`src/rtl/header_parser.sv`:
```
// -----------------------------------------------------------------------------
// header_parser
//
// Walks a captured packet header one protocol layer per clock:
//   ETH -> (VLAN) -> (IPV4) -> (TCP | UDP)
// and reports, for each known header ID, whether it is present and at which
// byte offset it starts. Header IDs: 0 Ethernet, 1 IPv4, 2 TCP, 3 UDP, 4 VLAN.
// All other IDs always read offset 0 / valid 0.
//
// Ports
//   clk            clock, all state changes on the rising edge
//   rst            asynchronous reset, active low
//   start_i        new header available (only looked at while idle)
//   pkt_hdr_i      raw header, byte 0 (first on the wire) in bits [7:0]
//   ready_o        parse finished; every output below is valid while high
//   pkt_hdr_o      copy of pkt_hdr_i taken when start_i was accepted
//   parsed_hdrs_o  32-bit byte offset per header ID, ID i in bits [i*32 +: 32]
//   hdr_valid_o    bit i set = header ID i present
//   err_o          malformed (IHL < 5) or truncated header seen
// -----------------------------------------------------------------------------
module header_parser #(
    parameter int HDR_MAX_LEN = 64,
    parameter int NUM_HEADERS = 16
) (
    input  logic                      clk,
    input  logic                      rst,
    input  logic                      start_i,
    input  logic [HDR_MAX_LEN*8-1:0]  pkt_hdr_i,
    output logic                      ready_o,
    output logic [HDR_MAX_LEN*8-1:0]  pkt_hdr_o,
    output logic [NUM_HEADERS*32-1:0] parsed_hdrs_o,
    output logic [NUM_HEADERS-1:0]    hdr_valid_o,
    output logic                      err_o
);

    localparam logic [2:0] ST_IDLE = 3'd0;
    localparam logic [2:0] ST_ETH  = 3'd1;
    localparam logic [2:0] ST_VLAN = 3'd2;
    localparam logic [2:0] ST_IPV4 = 3'd3;
    localparam logic [2:0] ST_L4   = 3'd4;

    localparam int ID_ETH  = 0;
    localparam int ID_IPV4 = 1;
    localparam int ID_TCP  = 2;
    localparam int ID_UDP  = 3;
    localparam int ID_VLAN = 4;

    localparam int AW = (HDR_MAX_LEN > 1) ? $clog2(HDR_MAX_LEN) : 1;

    logic [2:0]  state_reg;
    logic [31:0] cur_off_reg;          // offset of the header the next state parses
    logic        l4_udp_reg;           // L4 state parses UDP (1) or TCP (0)
    logic        ready_reg;
    logic        err_reg;
    logic [NUM_HEADERS-1:0] valid_reg;
    logic [31:0] off_reg [NUM_HEADERS];
    logic [7:0]  hdr_mem_reg [HDR_MAX_LEN];

    // Byte fetch from the captured header; anything past the end reads as 0.
    // Every state checks truncation before trusting what it reads.
    function automatic logic [7:0] hdr_byte(input logic [31:0] idx);
        logic [7:0] b;
        b = 8'h00;
        if (idx < 32'(HDR_MAX_LEN)) begin
            b = hdr_mem_reg[idx[AW-1:0]];
        end
        return b;
    endfunction

    function automatic logic [3:0] hdr_low_nibble(input logic [31:0] idx);
        logic [3:0] n;
        n = 4'h0;
        if (idx < 32'(HDR_MAX_LEN)) begin
            n = hdr_mem_reg[idx[AW-1:0]][3:0];
        end
        return n;
    endfunction

    // off + len <= HDR_MAX_LEN, evaluated in 33 bits so a huge offset cannot wrap.
    function automatic logic fits(input logic [31:0] off, input logic [31:0] len);
        return ({1'b0, off} + {1'b0, len}) <= 33'(HDR_MAX_LEN);
    endfunction

    logic [15:0] eth_type;
    logic [15:0] vlan_type;
    logic [3:0]  ip_ihl;
    logic [31:0] ip_len;
    logic [7:0]  ip_proto;
    logic [31:0] l4_min_len;

    always_comb begin
        eth_type   = {hdr_byte(32'd12), hdr_byte(32'd13)};
        vlan_type  = {hdr_byte(32'd16), hdr_byte(32'd17)};
        ip_ihl     = hdr_low_nibble(cur_off_reg);
        ip_len     = {26'd0, ip_ihl, 2'b00};
        ip_proto   = hdr_byte(cur_off_reg + 32'd9);
        l4_min_len = l4_udp_reg ? 32'd8 : 32'd20;
    end

    always_ff @(posedge clk or negedge rst) begin
        if (!rst) begin
            state_reg   <= ST_IDLE;
            cur_off_reg <= '0;
            l4_udp_reg  <= 1'b0;
            ready_reg   <= 1'b0;
            err_reg     <= 1'b0;
            valid_reg   <= '0;
            for (int i = 0; i < NUM_HEADERS; i++) begin
                off_reg[i] <= '0;
            end
            for (int i = 0; i < HDR_MAX_LEN; i++) begin
                hdr_mem_reg[i] <= 8'h00;
            end
        end else begin
            case (state_reg)
                ST_IDLE: begin
                    // Outputs hold their last result here until a new start.
                    if (start_i) begin
                        for (int i = 0; i < HDR_MAX_LEN; i++) begin
                            hdr_mem_reg[i] <= pkt_hdr_i[i*8 +: 8];
                        end
                        for (int i = 0; i < NUM_HEADERS; i++) begin
                            off_reg[i] <= '0;
                        end
                        valid_reg   <= '0;
                        err_reg     <= 1'b0;
                        ready_reg   <= 1'b0;
                        cur_off_reg <= '0;
                        state_reg   <= ST_ETH;
                    end
                end

                ST_ETH: begin
                    if (!fits(32'd0, 32'd14)) begin
                        err_reg   <= 1'b1;
                        ready_reg <= 1'b1;
                        state_reg <= ST_IDLE;
                    end else begin
                        valid_reg[ID_ETH] <= 1'b1;
                        off_reg[ID_ETH]   <= 32'd0;
                        if (eth_type == 16'h8100) begin
                            cur_off_reg <= 32'd14;
                            state_reg   <= ST_VLAN;
                        end else if (eth_type == 16'h0800) begin
                            cur_off_reg <= 32'd14;
                            state_reg   <= ST_IPV4;
                        end else begin
                            ready_reg <= 1'b1;
                            state_reg <= ST_IDLE;
                        end
                    end
                end

                ST_VLAN: begin
                    if (!fits(32'd14, 32'd4)) begin
                        err_reg   <= 1'b1;
                        ready_reg <= 1'b1;
                        state_reg <= ST_IDLE;
                    end else begin
                        valid_reg[ID_VLAN] <= 1'b1;
                        off_reg[ID_VLAN]   <= 32'd14;
                        if (vlan_type == 16'h0800) begin
                            cur_off_reg <= 32'd18;
                            state_reg   <= ST_IPV4;
                        end else begin
                            ready_reg <= 1'b1;
                            state_reg <= ST_IDLE;
                        end
                    end
                end

                ST_IPV4: begin
                    if (cur_off_reg >= 32'(HDR_MAX_LEN)) begin
                        // Not even the version/IHL byte is inside the buffer.
                        err_reg   <= 1'b1;
                        ready_reg <= 1'b1;
                        state_reg <= ST_IDLE;
                    end else if (ip_ihl < 4'd5) begin
                        // Malformed but present: the header is still reported.
                        valid_reg[ID_IPV4] <= 1'b1;
                        off_reg[ID_IPV4]   <= cur_off_reg;
                        err_reg            <= 1'b1;
                        ready_reg          <= 1'b1;
                        state_reg          <= ST_IDLE;
                    end else if (!fits(cur_off_reg, ip_len)) begin
                        err_reg   <= 1'b1;
                        ready_reg <= 1'b1;
                        state_reg <= ST_IDLE;
                    end else begin
                        valid_reg[ID_IPV4] <= 1'b1;
                        off_reg[ID_IPV4]   <= cur_off_reg;
                        if (ip_proto == 8'd6 || ip_proto == 8'd17) begin
                            l4_udp_reg  <= (ip_proto == 8'd17);
                            cur_off_reg <= cur_off_reg + ip_len;
                            state_reg   <= ST_L4;
                        end else begin
                            ready_reg <= 1'b1;
                            state_reg <= ST_IDLE;
                        end
                    end
                end

                ST_L4: begin
                    if (!fits(cur_off_reg, l4_min_len)) begin
                        err_reg <= 1'b1;
                    end else if (l4_udp_reg) begin
                        valid_reg[ID_UDP] <= 1'b1;
                        off_reg[ID_UDP]   <= cur_off_reg;
                    end else begin
                        valid_reg[ID_TCP] <= 1'b1;
                        off_reg[ID_TCP]   <= cur_off_reg;
                    end
                    ready_reg <= 1'b1;
                    state_reg <= ST_IDLE;
                end

                default: begin
                    state_reg <= ST_IDLE;
                end
            endcase
        end
    end

    assign ready_o     = ready_reg;
    assign err_o       = err_reg;
    assign hdr_valid_o = valid_reg;

    genvar gi;
    generate
        for (gi = 0; gi < HDR_MAX_LEN; gi++) begin : g_pkt_out
            assign pkt_hdr_o[gi*8 +: 8] = hdr_mem_reg[gi];
        end
        for (gi = 0; gi < NUM_HEADERS; gi++) begin : g_off_out
            assign parsed_hdrs_o[gi*32 +: 32] = off_reg[gi];
        end
    endgenerate

endmodule

```
`config.mk`:
```
export PLATFORM = ihp-sg13g2
export DESIGN_NAME = header_parser
export DESIGN_NICKNAME = d
export VERILOG_FILES = /design/src/rtl/header_parser.sv
export SDC_FILE = /design/constraint.sdc
export NUM_CORES = 1
export LEC_CHECK = 0
export ABC_CLOCK_PERIOD_IN_PS = 2400
export BUFFER_PORTS_ARGS = -buffer_cell sg13g2_buf_2
export CORE_AREA = 30 30 496 499
export CTS_CLUSTER_DIAMETER = 60
export CTS_CLUSTER_SIZE = 8
export DETAILED_ROUTE_END_ITERATION = 16
export DIE_AREA = 0 0 526 529
export GPL_TIMING_DRIVEN = 0
export PLACE_DENSITY_LB_ADDON = 0.08
export SETUP_SLACK_MARGIN = 0.2
export SYNTH_ARGS = -nofsm -noshare
export SYNTH_HDL_FRONTEND = slang
export SYNTH_SLANG_ARGS = --single-unit
```
`constraint.sdc`:
```
create_clock -name clk -period 2.4 [get_ports clk]
set_clock_uncertainty 0.15 [all_clocks]
set_input_delay 0 -clock clk [delete_from_list [all_inputs] [get_ports clk]]
set_output_delay 0 -clock clk [all_outputs]
set_load 0.03 [all_outputs]
```
`ihp-sg13g2_excerpts/config.mk`:
```
# Some lines of ihp-sg13g2/config.mk
# A value set with ?= is a default, which the design's own settings replace.
export DONT_USE_CELLS += \
sg13g2_lgcp_1 \
sg13g2_sighold \
sg13g2_slgcp_1 \
sg13g2_dfrbp_2
export MIN_ROUTING_LAYER    ?= Metal2
export MAX_ROUTING_LAYER    ?= Metal5
```
`ihp-sg13g2_excerpts/tech.lef`:
```
# Some lines of ihp-sg13g2/lef/sg13g2_tech.lef
LAYER Metal1
  TYPE ROUTING ;
  DIRECTION HORIZONTAL ;
  PITCH 0.42 ;
  WIDTH 0.16 ;
END Metal1
LAYER Metal2
  TYPE ROUTING ;
  DIRECTION VERTICAL ;
  PITCH 0.48 ;
  WIDTH 0.20 ;
END Metal2
LAYER Metal3
  TYPE ROUTING ;
  DIRECTION HORIZONTAL ;
  PITCH 0.42 ;
  WIDTH 0.20 ;
END Metal3
LAYER Metal4
  TYPE ROUTING ;
  DIRECTION VERTICAL ;
  PITCH 0.48 ;
  WIDTH 0.20 ;
END Metal4
LAYER Metal5
  TYPE ROUTING ;
  DIRECTION HORIZONTAL ;
  PITCH 0.42 ;
  WIDTH 0.20 ;
END Metal5
# Some lines of ihp-sg13g2/lef/sg13g2_stdcell.lef
SITE CoreSite
  CLASS CORE ;
  SIZE 0.48 BY 3.78 ;
END CoreSite
```
`ihp-sg13g2_excerpts/setRC.tcl`:
```
# Some lines of ihp-sg13g2/setRC.tcl
# kohm/um and pF/um, for estimates until the routed wires are extracted.
set_layer_rc -layer Metal2 -resistance 2.53519E-03 -capacitance 1.69121E-04
set_layer_rc -layer Metal3 -resistance 1.54329E-03 -capacitance 1.82832E-04
set_layer_rc -layer Metal4 -resistance 6.31424E-04 -capacitance 1.66454E-04
set_layer_rc -layer Metal5 -resistance 6.84051E-04 -capacitance 8.57431E-05
set_wire_rc -signal -resistance 2.07259E-03 -capacitance 1.73072E-04
set_wire_rc -clock -resistance 2.48603E-03 -capacitance 1.44812E-04
```
`ihp-sg13g2_excerpts/cells.lib`:
```
/* An excerpt, not the whole library; the values are those that the flow read. Cells: for some kinds
   of gate, the type with the most total area after synthesis of the first run. Some cells of the
   worst setup path after layout of the first run are included. Some of that path's arcs have their
   delay table, with only the index points near the path's slews and loads. The other tables are
   samples, cut to their first index points. Other cells, attributes and tables are omitted. */
/* ihp-sg13g2/lib/sg13g2_stdcell_typ_1p20V_25C.lib */
library (sg13g2_stdcell_typ_1p20V_25C) {
  delay_model : table_lookup;
  capacitive_load_unit (1,pf);
  leakage_power_unit : "1pW";
  time_unit : "1ns";
  voltage_unit : "1V";
  nom_temperature : 25;
  nom_voltage : 1.2;
  operating_conditions (sg13g2_stdcell_typ_1p20V_25C) {
    process : 1;
    temperature : 25;
    voltage : 1.2;
  }
  power_lut_template (POWER_7x7ds1) {
    variable_1 : input_transition_time;
    variable_2 : total_output_net_capacitance;
  }
  lu_table_template (TIMING_DELAY_7x7ds1) {
    variable_1 : input_net_transition;
    variable_2 : total_output_net_capacitance;
  }
  power_lut_template (passive_POWER_7x1ds1) {
    variable_1 : input_transition_time;
  }
  cell (sg13g2_a21oi_2) {
    area : 14.5152;
    pin (Y) {
      direction : "output";
      function : "!((A1*A2)+B1)";
      timing () {
        related_pin : "A1";
        timing_sense : negative_unate;
        timing_type : combinational;
        cell_fall (TIMING_DELAY_7x7ds1) {
          index_1 ("0.0186, 0.0966");
          index_2 ("0.001, 0.0468, 0.078");
          values ( \
            "0.0360945, 0.133629, 0.197825", \
            "0.0637239, 0.17566, 0.240317" \
          );
        }
      }
    }
    pin (A1) {
      direction : "input";
      capacitance : 0.00581304;
      rise_capacitance : 0.00575811;
      fall_capacitance : 0.00586796;
    }
    pin (A2) {
      direction : "input";
      capacitance : 0.00608028;
      rise_capacitance : 0.00617136;
      fall_capacitance : 0.0059892;
    }
    pin (B1) {
      direction : "input";
      capacitance : 0.00564011;
      rise_capacitance : 0.00578165;
      fall_capacitance : 0.00549856;
    }
  }
  cell (sg13g2_and2_1) {
    area : 9.072;
    cell_leakage_power : 137.61;
    pin (X) {
      direction : "output";
      function : "(A*B)";
    }
    pin (A) {
      direction : "input";
      capacitance : 0.00254256;
      rise_capacitance : 0.00254437;
      fall_capacitance : 0.00254074;
    }
    pin (B) {
      direction : "input";
      capacitance : 0.00253612;
      rise_capacitance : 0.0025895;
      fall_capacitance : 0.00248274;
    }
  }
  cell (sg13g2_buf_1) {
    area : 7.2576;
    cell_leakage_power : 110.317;
    pin (X) {
      direction : "output";
      function : "A";
    }
    pin (A) {
      direction : "input";
      capacitance : 0.00226339;
      rise_capacitance : 0.00229273;
      fall_capacitance : 0.00223405;
    }
  }
  cell (sg13g2_buf_8) {
    area : 23.5872;
    pin (X) {
      direction : "output";
      function : "A";
      timing () {
        related_pin : "A";
        timing_sense : positive_unate;
        timing_type : combinational;
        cell_rise (TIMING_DELAY_7x7ds1) {
          index_1 ("0.0966, 0.174, 0.3294");
          index_2 ("0.001, 0.1872");
          values ( \
            "0.0936785, 0.167695", \
            "0.118276, 0.194256", \
            "0.153844, 0.234287" \
          );
        }
      }
    }
    pin (A) {
      direction : "input";
      capacitance : 0.00856578;
      rise_capacitance : 0.00870885;
      fall_capacitance : 0.00842272;
    }
  }
  cell (sg13g2_dfrbpq_1) {
    area : 48.9888;
    cell_leakage_power : 510.516;
    pin (Q) {
      direction : "output";
      function : "IQ";
    }
    pin (CLK) {
      direction : "input";
      capacitance : 0.00276968;
      rise_capacitance : 0.00296935;
      fall_capacitance : 0.00253673;
      internal_power () {
        rise_power (passive_POWER_7x1ds1) {
          index_1 ("0.0186, 0.0966");
          values ( \
            "0.0110468, 0.0106605" \
          );
        }
      }
    }
    pin (D) {
      direction : "input";
      capacitance : 0.00141962;
      rise_capacitance : 0.00140953;
      fall_capacitance : 0.00142972;
    }
    pin (RESET_B) {
      direction : "input";
      capacitance : 0.00508666;
      rise_capacitance : 0.00509659;
      fall_capacitance : 0.00507838;
    }
    ff (IQ,IQN) {
      clear : "RESET_B'";
      clocked_on : "CLK";
      next_state : "D";
    }
  }
  cell (sg13g2_mux2_1) {
    area : 18.144;
    cell_leakage_power : 246.339;
    pin (X) {
      direction : "output";
      function : "(!S*A0)+(S*A1)";
      internal_power () {
        related_pin : "S";
        rise_power (POWER_7x7ds1) {
          index_1 ("0.0186, 0.0966");
          index_2 ("0.001, 0.0234");
          values ( \
            "0.00907677, 0.00945737", \
            "0.00898543, 0.00934673" \
          );
        }
      }
    }
    pin (A0) {
      direction : "input";
      capacitance : 0.00278055;
      rise_capacitance : 0.00282301;
      fall_capacitance : 0.00273808;
    }
    pin (A1) {
      direction : "input";
      capacitance : 0.00288461;
      rise_capacitance : 0.0029269;
      fall_capacitance : 0.00284232;
    }
    pin (S) {
      direction : "input";
      capacitance : 0.00505031;
      rise_capacitance : 0.00509659;
      fall_capacitance : 0.00500403;
    }
  }
  cell (sg13g2_nand2_2) {
    area : 10.8864;
    pin (Y) {
      direction : "output";
      function : "!(A*B)";
      timing () {
        related_pin : "B";
        timing_sense : negative_unate;
        timing_type : combinational;
        cell_fall (TIMING_DELAY_7x7ds1) {
          index_1 ("0.0186, 0.0966, 0.174");
          index_2 ("0.001, 0.0468");
          values ( \
            "0.0335398, 0.133185", \
            "0.0573555, 0.170153", \
            "0.0707263, 0.201703" \
          );
        }
      }
    }
    pin (A) {
      direction : "input";
      capacitance : 0.00559162;
      rise_capacitance : 0.00568422;
      fall_capacitance : 0.00549903;
    }
    pin (B) {
      direction : "input";
      capacitance : 0.00571313;
      rise_capacitance : 0.00595231;
      fall_capacitance : 0.00547395;
    }
  }
  cell (sg13g2_nor4_2) {
    area : 21.7728;
    pin (Y) {
      direction : "output";
      function : "!(A+B+C+D)";
      timing () {
        related_pin : "B";
        timing_sense : negative_unate;
        timing_type : combinational;
        cell_rise (TIMING_DELAY_7x7ds1) {
          index_1 ("0.0186, 0.0966, 0.174");
          index_2 ("0.001, 0.0468");
          values ( \
            "0.106402, 0.381209", \
            "0.131772, 0.407908", \
            "0.148284, 0.429142" \
          );
        }
      }
    }
    pin (A) {
      direction : "input";
      capacitance : 0.00575888;
      rise_capacitance : 0.00569235;
      fall_capacitance : 0.0058254;
    }
    pin (B) {
      direction : "input";
      capacitance : 0.00571716;
      rise_capacitance : 0.00569981;
      fall_capacitance : 0.0057345;
    }
    pin (C) {
      direction : "input";
      capacitance : 0.00567206;
      rise_capacitance : 0.00570015;
      fall_capacitance : 0.00564397;
    }
    pin (D) {
      direction : "input";
      capacitance : 0.00553397;
      rise_capacitance : 0.00571868;
      fall_capacitance : 0.00534926;
    }
  }
  cell (sg13g2_or4_1) {
    area : 14.5152;
    pin (X) {
      direction : "output";
      function : "(A+B+C+D)";
      timing () {
        related_pin : "B";
        timing_sense : positive_unate;
        timing_type : combinational;
        cell_fall (TIMING_DELAY_7x7ds1) {
          index_1 ("0.0186, 0.0966, 0.174");
          index_2 ("0.001, 0.0234");
          values ( \
            "0.181325, 0.268258", \
            "0.207851, 0.294941", \
            "0.227657, 0.315357" \
          );
        }
      }
    }
    pin (A) {
      direction : "input";
      capacitance : 0.00258785;
      rise_capacitance : 0.00260102;
      fall_capacitance : 0.00257468;
    }
    pin (B) {
      direction : "input";
      capacitance : 0.00249715;
      rise_capacitance : 0.00253225;
      fall_capacitance : 0.00246206;
    }
    pin (C) {
      direction : "input";
      capacitance : 0.00246439;
      rise_capacitance : 0.00251537;
      fall_capacitance : 0.00241342;
    }
    pin (D) {
      direction : "input";
      capacitance : 0.00238229;
      rise_capacitance : 0.00248657;
      fall_capacitance : 0.00227801;
    }
  }
}
```
Use of the excerpt's cells after synthesis of the first run:

Instances and area
* dfrbpq_1: number 647, total area 31695.8 sq um
* mux2_1: number 546, total area 9906.6 sq um
* buf_1: number 542, total area 3933.6 sq um
* and2_1: number 87, total area 789.3 sq um
* buf_8: number 14, total area 330.2 sq um
* nor4_2: number 6, total area 130.6 sq um
* or4_1: number 8, total area 116.1 sq um
* nand2_2: number 2, total area 21.8 sq um
* a21oi_2: number 1, total area 14.5 sq um
* other types (30): number 699, total area 8708.3 sq um
* total: number 2552, total area 55646.8 sq um

Slew, load and delay along the final worst setup path of the first run:

Loads are pin plus wire capacitance. Wire resistance can move a delay away from a plain table lookup.

* path kind: register to register
* launch clock arrival: 0.3642 ns

Arcs
* dfrbpq_2: pins CLK->Q, edge in and out rise->fall, wire delay to the input 0.0000 ns, input slew 0.0240 ns, load 0.0173 pF, cell delay 0.1916 ns
* buf_16: pins A->X, edge in and out fall->fall, wire delay to the input 0.0001 ns, input slew 0.0393 ns, load 0.0156 pF, cell delay 0.0756 ns
* buf_2: pins A->X, edge in and out fall->fall, wire delay to the input 0.0003 ns, input slew 0.0197 ns, load 0.0495 pF, cell delay 0.1254 ns
* nor4_2: pins B->Y, edge in and out fall->rise, wire delay to the input 0.0016 ns, input slew 0.0848 ns, load 0.0109 pF, cell delay 0.1878 ns
* and4_1: pins A->X, edge in and out rise->rise, wire delay to the input 0.0002 ns, input slew 0.1515 ns, load 0.0189 pF, cell delay 0.2282 ns
* buf_8: pins A->X, edge in and out rise->rise, wire delay to the input 0.0004 ns, input slew 0.1008 ns, load 0.0166 pF, cell delay 0.1012 ns
* nand2_2: pins B->Y, edge in and out rise->fall, wire delay to the input 0.0002 ns, input slew 0.0255 ns, load 0.0109 pF, cell delay 0.0574 ns
* buf_8: pins A->X, edge in and out fall->fall, wire delay to the input 0.0001 ns, input slew 0.0529 ns, load 0.0248 pF, cell delay 0.0878 ns
* buf_2: pins A->X, edge in and out fall->fall, wire delay to the input 0.0001 ns, input slew 0.0255 ns, load 0.0351 pF, cell delay 0.1097 ns
* or4_1: pins B->X, edge in and out fall->fall, wire delay to the input 0.0008 ns, input slew 0.0659 ns, load 0.0037 pF, cell delay 0.2080 ns
* buf_2: pins A->X, edge in and out fall->fall, wire delay to the input 0.0000 ns, input slew 0.0437 ns, load 0.0140 pF, cell delay 0.0903 ns
* or3_1: pins C->X, edge in and out fall->fall, wire delay to the input 0.0001 ns, input slew 0.0341 ns, load 0.0040 pF, cell delay 0.1284 ns
* a221oi_1: pins B1->Y, edge in and out fall->rise, wire delay to the input 0.0000 ns, input slew 0.0366 ns, load 0.0114 pF, cell delay 0.1949 ns
* buf_1: pins A->X, edge in and out rise->rise, wire delay to the input 0.0001 ns, input slew 0.2053 ns, load 0.0039 pF, cell delay 0.1183 ns
* buf_1: pins A->X, edge in and out rise->rise, wire delay to the input 0.0000 ns, input slew 0.0329 ns, load 0.0045 pF, cell delay 0.0660 ns
* buf_1: pins A->X, edge in and out rise->rise, wire delay to the input 0.0000 ns, input slew 0.0282 ns, load 0.0052 pF, cell delay 0.0661 ns
* buf_1: pins A->X, edge in and out rise->rise, wire delay to the input 0.0001 ns, input slew 0.0307 ns, load 0.0060 pF, cell delay 0.0695 ns
* buf_1: pins A->X, edge in and out rise->rise, wire delay to the input 0.0001 ns, input slew 0.0339 ns, load 0.0054 pF, cell delay 0.0690 ns
* buf_1: pins A->X, edge in and out rise->rise, wire delay to the input 0.0001 ns, input slew 0.0316 ns, load 0.0046 pF, cell delay 0.0657 ns
* or2_1: pins A->X, edge in and out rise->rise, wire delay to the input 0.0000 ns, input slew 0.0285 ns, load 0.0115 pF, cell delay 0.0920 ns
* a21oi_2: pins A1->Y, edge in and out rise->fall, wire delay to the input 0.0001 ns, input slew 0.0584 ns, load 0.0153 pF, cell delay 0.0828 ns
* nor4_2: pins A->Y, edge in and out fall->rise, wire delay to the input 0.0003 ns, input slew 0.0662 ns, load 0.0095 pF, cell delay 0.1779 ns
* mux2_1: pins S->X, edge in and out rise->fall, wire delay to the input 0.0000 ns, input slew 0.1544 ns, load 0.0023 pF, cell delay 0.1918 ns

* arrival time: 3.1544 ns
* data required time: 2.4990 ns
* setup slack: -0.6554 ns

==> results.json, run 1 <==
{
  "outcome": "finished with violations",
  "violations": "fanout limit, setup timing",
  "first_global_vias": 31900,
  "maxSlewHeadroom": 0.818,
  "antenna_found_initial": 3,
  "die_area_um2": 278000,
  "synth_area_leader_cell": "dfrbpq_1",
  "clock_sinks": 647,
  "drive_above_1_share": 0.289,
  "nFillCells": 12900,
  "cp_top_family": "simple AND/OR/NAND/NOR gates",
  "period_needed_ns": 3.06,
  "setup_viol": 103,
  "grt_first_pass_wirelength_um": 379000,
  "multi_input_area_um2": 19100,
  "port_buffers": 1128,
  "ys_types": 39,
  "cts_buffers": 128,
  "synthSimpleGateAreaFrac": 0.0796,
  "holdWs_ns": 0.0737,
  "finalPower_mw": 62.3,
  "cts.htree.levels": 4,
  "hold_violations": 0,
  "hold_class": "input pin to register",
  "regArea_um2": 31700,
  "max_stage_delay_ns": 0.23,
  "yosys-top-cells-area": "dfrbpq_1 57%, mux2_1 18%, buf_1 7.1%",
  "critPathKind": "register to register",
  "synth_xor_area_frac": 0.00209,
  "gp_congestion": 0.686,
  "synth.area.mux_share": 0.229,
  "routedWlPerCell_um": 53.6,
  "nNetsFinal": 6014,
  "drc": 0,
  "cp_data_arrival_time_ns": 3.15,
  "cap_viol_max_count": 0,
  "fin_setup_tns_ns": -34.52,
  "synth_compound_area_frac": 0.0273,
  "clk_latency_ns": 0.37,
  "leakage_nw": 8520,
  "slowest_stage": "and4_1",
  "required_ns": 2.50,
  "overflow": 0,
  "vias": 29900,
  "critPathCaptureType": "register",
  "synth_comb_area_leader": "multiplexers",
  "largest_reg_flops": 512,
  "vdd_ir_drop_max_v": 0.0153,
  "setup_ws_ns": -0.655,
  "path_max_fanout": 8,
  "fp.coreArea_um2": 218000,
  "drt_wl_total_um": 299000,
  "synth_seq_cells": 647,
  "die_w_um": 526,
  "viasPerCell": 5.36,
  "dp_hpwl_um": 252000,
  "grt_max_degree": 17,
  "yosysWarnings": 1,
  "die_h_um": 529,
  "avgSynthCellArea_um2": 21.8,
  "rows": 124,
  "critPathBufInv": 12,
  "grtUsageTotal": 0.134,
  "dr.pass1.iters": 5,
  "netlist.area_leader.share": 0.570,
  "cts_tree": "built",
  "rsz0062_at_grt": "true",
  "ff2ff_setup_slack_ns": -0.66,
  "tap-cell-count": 0,
  "cts_buffer_depth": 3,
  "worst_pin_slew_ns": 0.457,
  "slew_viol_final": 0,
  "pwr_density_cell_nw_per_um2": 644,
  "start_util": 0.255,
  "start_kind": "register",
  "path_common_cell": "buf_1",
  "ios": 1557,
  "synthesis.area_um2": 55600,
  "ant_nets": 0,
  "fmax_mhz": 327,
  "drt_iter0_drc": 1735,
  "drv_fanout": 1,
  "post-route-period-util": 1.27,
  "clkSlewWorstSetupHoldPaths_ns": 0.02,
  "synthCells": 2552,
  "root_buffer": "buf_16",
  "yosysSeqAreaShare": 0.570,
  "crit_chain": "buf_16 -> buf_2 -> nor4_2 -> and4_1 -> buf_8 -> nand2_2 -> buf_8 -> buf_2 -> or4_1 -> buf_2 -> or3_1 -> a221oi_1 -> buf_1 -> buf_1 -> buf_1 -> buf_1 -> buf_1 -> buf_1 -> or2_1 -> a21oi_2 -> nor4_2 -> mux2_1",
  "area_growth_pct": 73.9
}
kinds of logic (layout without fill, tap and decap cells):
kind of cell           count (synthesis)  count (layout)
XOR/XNOR                               8               8
other                                  1             428
multiplexers                         621             621
buffers and inverters                633            3231
AO/OA/AOI/OAI                        152             152
AND/OR/NAND/NOR                      490             490
flip-flops                           647             647
worst register-to-register path, delay by kind of cell (launching register included):
| kind | cells | stage delay, ns |
|---|---|---|
| muxes | 1 | 0.19 |
| buffers and inverters | 12 | 1.07 |
| AOI/OAI and AO/OA | 2 | 0.27 |
| and+or+nand+nor | 7 | 1.09 |
| DFF | 1 | 0.19 |
power by group:
group / total (mW) / internal, mW / switching, mW
clock: 13.7 / 9.41 / 4.24
sequential: 23.2 / 20.5 / 2.70
combinational: 25.5 / 10.8 / 14.7
total: 62.3 / 40.7 / 21.6
placed cells by master, fill, tap and decap left out, types with 61 or more instances in the layout:
cell type      netlist  routed
dfrbpq_1           647     645
dlygate4sd3_1        0     937
buf_1              542     706
mux2_1             546     546
tielo                1     427
nor2_1              91      61
buf_16               4     196
and2_1              87      84
o21ai_1             77      77
buf_8               14      62
mux4_1              75      75
buf_2               27    1219
nand2_1            102      95
final cells by class:
type	instances	area share
clock buffers	163	0.0726
tie cells	427	0.0320
flip-flops and latches	647	0.328
plain buffers	606	0.0586
repair buffers	2391	0.307
clock inverters	44	0.00315
inverters	27	0.00169
diodes	1	0.0000562
multi-input cells	1271	0.197
per-layer routing:
layer	GRT usage	vias to the layer above	part of all wire	wire, um
Metal1	-	14700	-	-
Metal2	0.284	14700	0.47	140000
Metal3	0.249	575	0.51	153000
Metal4	0.00383	23	0.020	5980
Metal5	0.000732	-	0.0020	602
path summary, 6_finish.rpt:
| check | startpoint | endpoint | cells after the start |
|---|---|---|---|
| setup / recovery | cur_off_reg[16] | l4_udp_reg | 22 |
| hold / removal | pkt_hdr_i[252] | pkt_hdr_o[252] | 3 |
| setup reg to reg | cur_off_reg[16] | l4_udp_reg | 22 |
| hold reg to reg | parsed_hdrs_o[114] | parsed_hdrs_o[114] | 1 |
| max in group asynchronous | rst | parsed_hdrs_o[74] | 6 |
| min in group asynchronous | rst | pkt_hdr_o[505] | 3 |
metrics by stage:
| step | util | instance area (um2) | std cells | setup WS, ns |
|---|---|---|---|---|
| final | 0.443 | 96800 | 5577 | -0.655 |
| after global placement | 0.316 | 69000 | 4106 | -7.55 |
| after global routing | 0.443 | 96800 | 5576 | -0.739 |
| after floorplan | - | 58800 | 2978 | 0.110 |
| after CTS | 0.440 | 96000 | 5549 | -0.491 |
| after detailed placement | 0.324 | 70700 | 4340 | -4.68 |
synth_stat cells:
cell type  count
a21o_1         3
a21oi_1       33
a21oi_2        1
a221oi_1      15
a22oi_1       23
and2_1        87
and3_1         7
and3_2         1
and4_1        10
buf_1        542
buf_16         4
buf_2         27
buf_4         19
buf_8         14
dfrbpq_1     647
inv_1         26
inv_2          1
mux2_1       546
mux4_1        75
nand2_1      102
nand2_2        2
nand2b_1      33
nand3_1       34
nand3b_1       4
nand4_1       32
nor2_1        91
nor2_2         1
nor2b_1       11
nor3_1        30
nor3_2         2
nor4_1        16
nor4_2         6
o21ai_1       77
or2_1         10
or3_1          3
or4_1          8
tielo          1
xnor2_1        6
xor2_1         2
what timing repair did:
action,CTS,global route
hold buffers,924,13
setup buffers,78,14
resized for setup,307,64
endpoints found under the hold margin,521,13
setup endpoints to repair,482,392
pin swaps,73,28
No activity file was read; power rests on OpenSTA's default activity.
==> run 2: changes to the inputs <==
CELL_PAD_IN_SITES_DETAIL_PLACEMENT = 0   (was unset)
CELL_PAD_IN_SITES_GLOBAL_PLACEMENT = 2   (was unset)
==> results.json, run 2 (same netlist as run 1, synthesis figures left out) <==
{
  "outcome": "finished with violations",
  "violations": "fanout limit, setup timing",
  "clkSlewWorstSetupHoldPaths_ns": 0.02,
  "rows": 124,
  "die_h_um": 529,
  "regArea_um2": 31700,
  "drc": 0,
  "period_needed_ns": 2.93,
  "r2r.worst_path.cells": 23,
  "leakage_nw": 8360,
  "pwr_density_cell_nw_per_um2": 655,
  "required_ns": 2.54,
  "multi_input_area_um2": 19100,
  "hold_violations": 0,
  "layout_common_cells": "1225 x buf_2, 1014 x dlygate4sd3_1, 724 x buf_1, 645 x dfrbpq_1, 541 x mux2_1",
  "dr.pass1.iters": 5,
  "hold_class": "input pin to register",
  "hold_depth": 3,
  "viasPerCell": 5.20,
  "post-route-period-util": 1.22,
  "first_global_vias": 31900,
  "routedWlPerCell_um": 53.3,
  "power_frac_comb": 0.398,
  "setup_ws_ns": -0.530,
  "setup_viol": 105,
  "drv_fanout": 1,
  "cts.htree.levels": 5,
  "rsz0062_at_grt": "true",
  "largest_reg_flops": 512,
  "ios": 1557,
  "vdd_ir_drop_max_v": 0.0134,
  "clk_latency_ns": 0.42,
  "dp_hpwl_um": 257000,
  "die_w_um": 526,
  "power.switching_mw": 22.3,
  "area_growth_pct": 79.8,
  "swShare": 0.341,
  "maxSlewHeadroom": 0.770,
  "start_util": 0.255,
  "port_buffers": 1128,
  "grt_first_pass_wirelength_um": 383000,
  "critPathKind": "register to register",
  "cts_buffer_depth": 4,
  "nFillCells": 12900,
  "finalPower_mw": 65.5,
  "die_area_um2": 278000,
  "fp.coreArea_um2": 218000,
  "gp_congestion": 0.673,
  "fin_util": 0.458,
  "seq_power_share": 0.354,
  "p_int_mw": 43.2,
  "ant_nets": 0,
  "grtUsageTotal": 0.136,
  "drive_above_1_share": 0.290,
  "root_buffer": "buf_16",
  "cts_buffers": 164,
  "pwr-share-clk": 0.248,
  "critPathCaptureType": "register",
  "cts_tree": "built",
  "clock_sinks": 647,
  "cap_viol_max_count": 0,
  "nNetsFinal": 6156,
  "slew_viol_final": 0,
  "start_kind": "register",
  "vias": 29800,
  "drt_iter0_drc": 1606,
  "fmax_mhz": 341,
  "drt_wl_total_um": 305000,
  "final_common_cell": "buf_2",
  "antenna_found_initial": 8,
  "cp_data_arrival_time_ns": 3.07,
  "worst_pin_slew_ns": 0.577,
  "grt_max_degree": 17,
  "overflow": 0,
  "tap-cell-count": 0,
  "path_max_fanout": 6
}
run 2: changes by cell type in the layout (fill, tap and decap cells not counted), moves of 5 or more:
cell and delta:
dlygate4sd3_1 +77, buf_2 +6, mux2_1 -5, buf_8 -5, buf_16 +41, buf_1 +18
mux2_2 +5
run 2: metrics by stage:
| step | cells | TNS [ns] | setup slack, ns | hold slack (ns) | cell area, um2 |
|---|---|---|---|---|---|
| 6_report | 5724 | -35.48 | -0.530 | 0.0646 | 100000 |
| 5_1_grt | 5723 | -53.93 | -0.678 | -0.00706 | 100000 |
| 4_1_cts | 5606 | -36.06 | -0.440 | -0.446 | 97500 |
| 3_5_place_dp | 4335 | -444.91 | -4.10 | 0.0282 | 70700 |
| 3_3_place_gp | 4106 | -4296.09 | -7.32 | 0.0195 | 69000 |
| 2_1_floorplan | 2978 | 0 | 0.110 | -0.0544 | 58800 |
run 2: final timing paths:
| check | to | slack [ns] | startpoint |
|---|---|---|---|
| max in group asynchronous | pkt_hdr_o[81] | 0.81 | rst |
| worst min register to register | parsed_hdrs_o[47] | 0.12 | parsed_hdrs_o[47] |
| worst min-delay path | pkt_hdr_o[146] | 0.06 | pkt_hdr_i[146] |
| min in group asynchronous | pkt_hdr_o[56] | 0.44 | rst |
| worst max register to register | l4_udp_reg | -0.53 | cur_off_reg[1] |
| worst max-delay path | l4_udp_reg | -0.53 | cur_off_reg[1] |
run 2: area by class of cell:
class	count	area share
clock inverters	51	0.00345
plain buffers	606	0.0571
tie cells	427	0.0310
inverters	27	0.00180
flip-flops and latches	647	0.317
clock buffers	197	0.0856
repair buffers	2497	0.313
multi-input cells	1271	0.191
diodes	1	0.0000544
run 2: repair_timing:
item | 4_1_cts | 5_1_grt
resized for setup | 277 | 105
hold endpoints to repair | 521 | 52
setup buffers | 87 | 39
endpoints found under the setup margin | 525 | 410
pin swaps | 75 | 41
hold buffers | 936 | 78
run 2: per-layer routing:
metal   vias to the layer above  wire length, um  track usage  part of all wire
Metal5                        -              168            0           0.00055
Metal4                       24             4110      0.00152             0.013
Metal3                      454           161000        0.262              0.53
Metal2                    14300           140000        0.282              0.46
Metal1                    15000                -            -                 -
run 2: power groups by stage:
stage	Combinational [mW]	Sequential (mW)	Clock [mW]
after floorplan	8.03	26.1	0
after global placement	21.9	23.7	0
after detailed placement	22.4	23.2	0
after CTS	25.3	23.2	16.2
after global routing	27.5	23.6	16.7
final	26.1	23.2	16.2
run 2: worst max-delay path: stages, from the launching register on:
cell and delay [ns]:
dfrbpq_2 0.20, buf_16 0.08, buf_16 0.07, buf_16 0.07, buf_16 0.07, buf_2 0.16
mux2_1 0.19, nand3_1 0.05, and4_1 0.23, a221oi_1 0.11, buf_2 0.11, buf_8 0.08
xnor2_1 0.11, buf_1 0.10, nor4_2 0.16, buf_1 0.12, buf_2 0.07, buf_1 0.06
buf_1 0.06, buf_1 0.06, or2_1 0.09, a21oi_2 0.09, nor4_2 0.13, mux2_1 0.19
==> run 3: changes to the inputs <==
ABC_AREA = 1   (was unset)
ABC_CLOCK_PERIOD_IN_PS = 2900   (was 2400)
CORE_AREA = 30 30 506 509   (was 30 30 496 499)
DIE_AREA = 0 0 536 539   (was 0 0 526 529)
clock period = 2.9 ns   (was 2.4 ns; I/O delays follow)
==> results.json, run 3 <==
{
  "outcome": "finished with violations",
  "violations": "fanout limit, setup timing",
  "slowest_stage": "dfrbpq_2",
  "die_area_um2": 289000,
  "rsz0062_at_grt": "true",
  "cts_buffer_depth": 4,
  "fin_setup_tns_ns": -0.0458,
  "worst_pin_slew_ns": 0.598,
  "largest_reg_flops": 512,
  "clock_sinks": 647,
  "pwr_density_cell_nw_per_um2": 541,
  "gp_congestion": 0.687,
  "critPathKind": "register to register",
  "rows": 126,
  "synthCells": 3150,
  "maxSlewHeadroom": 0.761,
  "final_common_cell": "buf_2",
  "tap-cell-count": 0,
  "port_buffers": 1129,
  "drt_wl_total_um": 326000,
  "ff2ff_setup_slack_ns": -0.04,
  "vias": 33200,
  "cp_data_arrival_time_ns": 3.08,
  "grt_max_degree": 17,
  "drive_above_1_share": 0.272,
  "leakage_nw": 8770,
  "path_max_fanout": 8,
  "hold_violations": 0,
  "final_cell_count_no_fill": 6326,
  "dp_hpwl_um": 275000,
  "root_buffer": "buf_16",
  "setup_ws_ns": -0.0364,
  "grtUsageTotal": 0.141,
  "cap_viol_max_count": 0,
  "die_h_um": 539,
  "drc": 0,
  "netlist.area_leader.share": 0.560,
  "netlist_top_cells_count": "647 x dfrbpq_1, 526 x buf_1, 414 x mux2_1",
  "fp.coreArea_um2": 227000,
  "r2r_end": "cur_off_reg[2]",
  "holdPathEnd": "pkt_hdr_o[365]",
  "r2r.worst_path.cells": 34,
  "area_growth_pct": 77.8,
  "yosysSeqAreaShare": 0.560,
  "synth.most_common_cell": "dfrbpq_1",
  "path_common_cell": "buf_1",
  "nNetsFinal": 6761,
  "vdd_ir_drop_max_v": 0.0191,
  "hold_depth": 4,
  "r2r_start": "cur_off_reg[1]",
  "viasPerCell": 5.25,
  "drv_fanout": 1,
  "required_ns": 3.04,
  "fmax_mhz": 341,
  "dr.pass1.iters": 5,
  "yosysWarnings": 1,
  "avgSynthCellArea_um2": 18.0,
  "antenna_found_initial": 15,
  "min_from": "pkt_hdr_i[365]",
  "ios": 1557,
  "max_stage_delay_ns": 0.19,
  "overflow": 0,
  "cts_buffers": 166,
  "dpl_cell_area_um2": 71700,
  "layout_common_cells": "1202 x buf_2, 1002 x dlygate4sd3_1, 766 x buf_1, 644 x dfrbpq_1, 427 x tielo",
  "cts_tree": "built",
  "start_util": 0.250,
  "slew_viol_final": 0,
  "cts.htree.levels": 5,
  "synth_seq_cells": 647,
  "first_global_vias": 35100,
  "setup_viol": 2,
  "ant_nets": 0,
  "ys_types": 36,
  "grt_first_pass_wirelength_um": 409000,
  "final_cell_area_um2": 101000,
  "clk_latency_ns": 0.42,
  "die_w_um": 536,
  "period_needed_ns": 2.94,
  "yosys-top-cells-area": "dfrbpq_1 56%, mux2_1 13%, buf_1 6.7%",
  "start_kind": "register",
  "synthesis.area_um2": 56600,
  "synth_ff_type": "dfrbpq_1",
  "post-place-cells": 4954,
  "synth_area_leader_cell": "dfrbpq_1",
  "routedWlPerCell_um": 51.5,
  "post-route-period-util": 1.01,
  "drt_iter0_drc": 1966,
  "hold_class": "input pin to register",
  "critPathCaptureType": "register",
  "clkSlewWorstSetupHoldPaths_ns": 0.02
}
-- run 3: cell count changes after synthesis, moves of 33 or more --
cell,before,now
a21oi_1,33,133
nand2_1,102,325
nand2b_1,33,81
mux4_1,75,0
o21ai_1,77,243
nor2b_1,11,96
nand3_1,34,120
nor2_1,91,124
and2_1,87,3
inv_1,26,168
mux2_1,546,414
-- run 3: kinds of logic (layout without fill, tap and decap cells) --
kind of cell | after synthesis | count (layout) | share of synthesized area
and+or+nand+nor | 878 | 878 | 0.130
muxes | 414 | 414 | 0.133
DFF | 647 | 647 | 0.560
xor gates and xnor gates | 17 | 17 | 0.00436
AOI/OAI and AO/OA | 405 | 405 | 0.0664
other | 1 | 428 | 0.000128
buffers and inverters | 788 | 3537 | 0.107
-- run 3: report_power, final --
| group | switching (mW) | internal, mW |
|---|---|---|
| clock | 3.96 | 9.35 |
| combinational | 13.4 | 8.39 |
| sequential | 2.27 | 17.0 |
| total | 19.7 | 34.8 |
-- run 3: how the worst max path moves through the flow --
stage / from / endpoint / slack, ns / cells after the start
2_1_floorplan: cur_off_reg[4] / parsed_hdrs_o[65] / 0.72 / 19
3_3_place_gp: rst / parsed_hdrs_o[51] / -6.62 / 1
3_5_place_dp: cur_off_reg[1] / cur_off_reg[2] / -1.85 / 26
4_1_cts: cur_off_reg[1] / cur_off_reg[3] / -0.01 / 25
5_1_grt: cur_off_reg[1] / cur_off_reg[3] / -0.18 / 32
6_report: cur_off_reg[1] / cur_off_reg[2] / -0.04 / 34
-- run 3: worst max-delay path: cells and delay by family, from the launching register on --
kind | cells | cell delay [ns]
xor+xnor | 1 | 0.14
simple gates | 8 | 0.48
compound gates | 2 | 0.14
buf+inv | 23 | 1.71
flops | 1 | 0.19
-- run 3: metal layers --
metal   global-route usage  wire length [um]
Metal2               0.289            146000
Metal3               0.270            172000
Metal4             0.00406              7090
Metal5            0.000291               641
-- run 3: what timing repair did --
item,in CTS,in global routing
setup buffers,87,35
hold buffers,1002,0
gates resized for setup,285,144
endpoints found under the setup margin,251,386
hold endpoints to repair,518,0
pin swaps,55,54
-- run 3: area by class of cell --
| cell class | instances | area, um2 |
|---|---|---|
| buffer | 610 | 5620 |
| timing repair buffer | 2502 | 31000 |
| sequential | 647 | 31700 |
| clock buffer | 190 | 8380 |
| antenna | 1 | 5.44 |
| tie | 427 | 3100 |
| multi-input combinational | 1714 | 19300 |
| inverter | 178 | 1060 |
| fill | 13800 | 126000 |
| clock inverter | 57 | 437 |
-- run 3: per-stage QoR --
stage / worst slack, ns / hold WS (ns) / total power [mW] / utilization
floorplan: 0.720 / -0.0530 / 28.0 / -
global placement: -6.62 / 0.0172 / 37.8 / 0.309
detailed placement: -1.85 / 0.0201 / 38.0 / 0.317
CTS: -0.0105 / 0.000416 / 53.6 / 0.439
global route: -0.180 / 0.0155 / 56.4 / 0.444
finish: -0.0364 / 0.0567 / 54.5 / 0.444
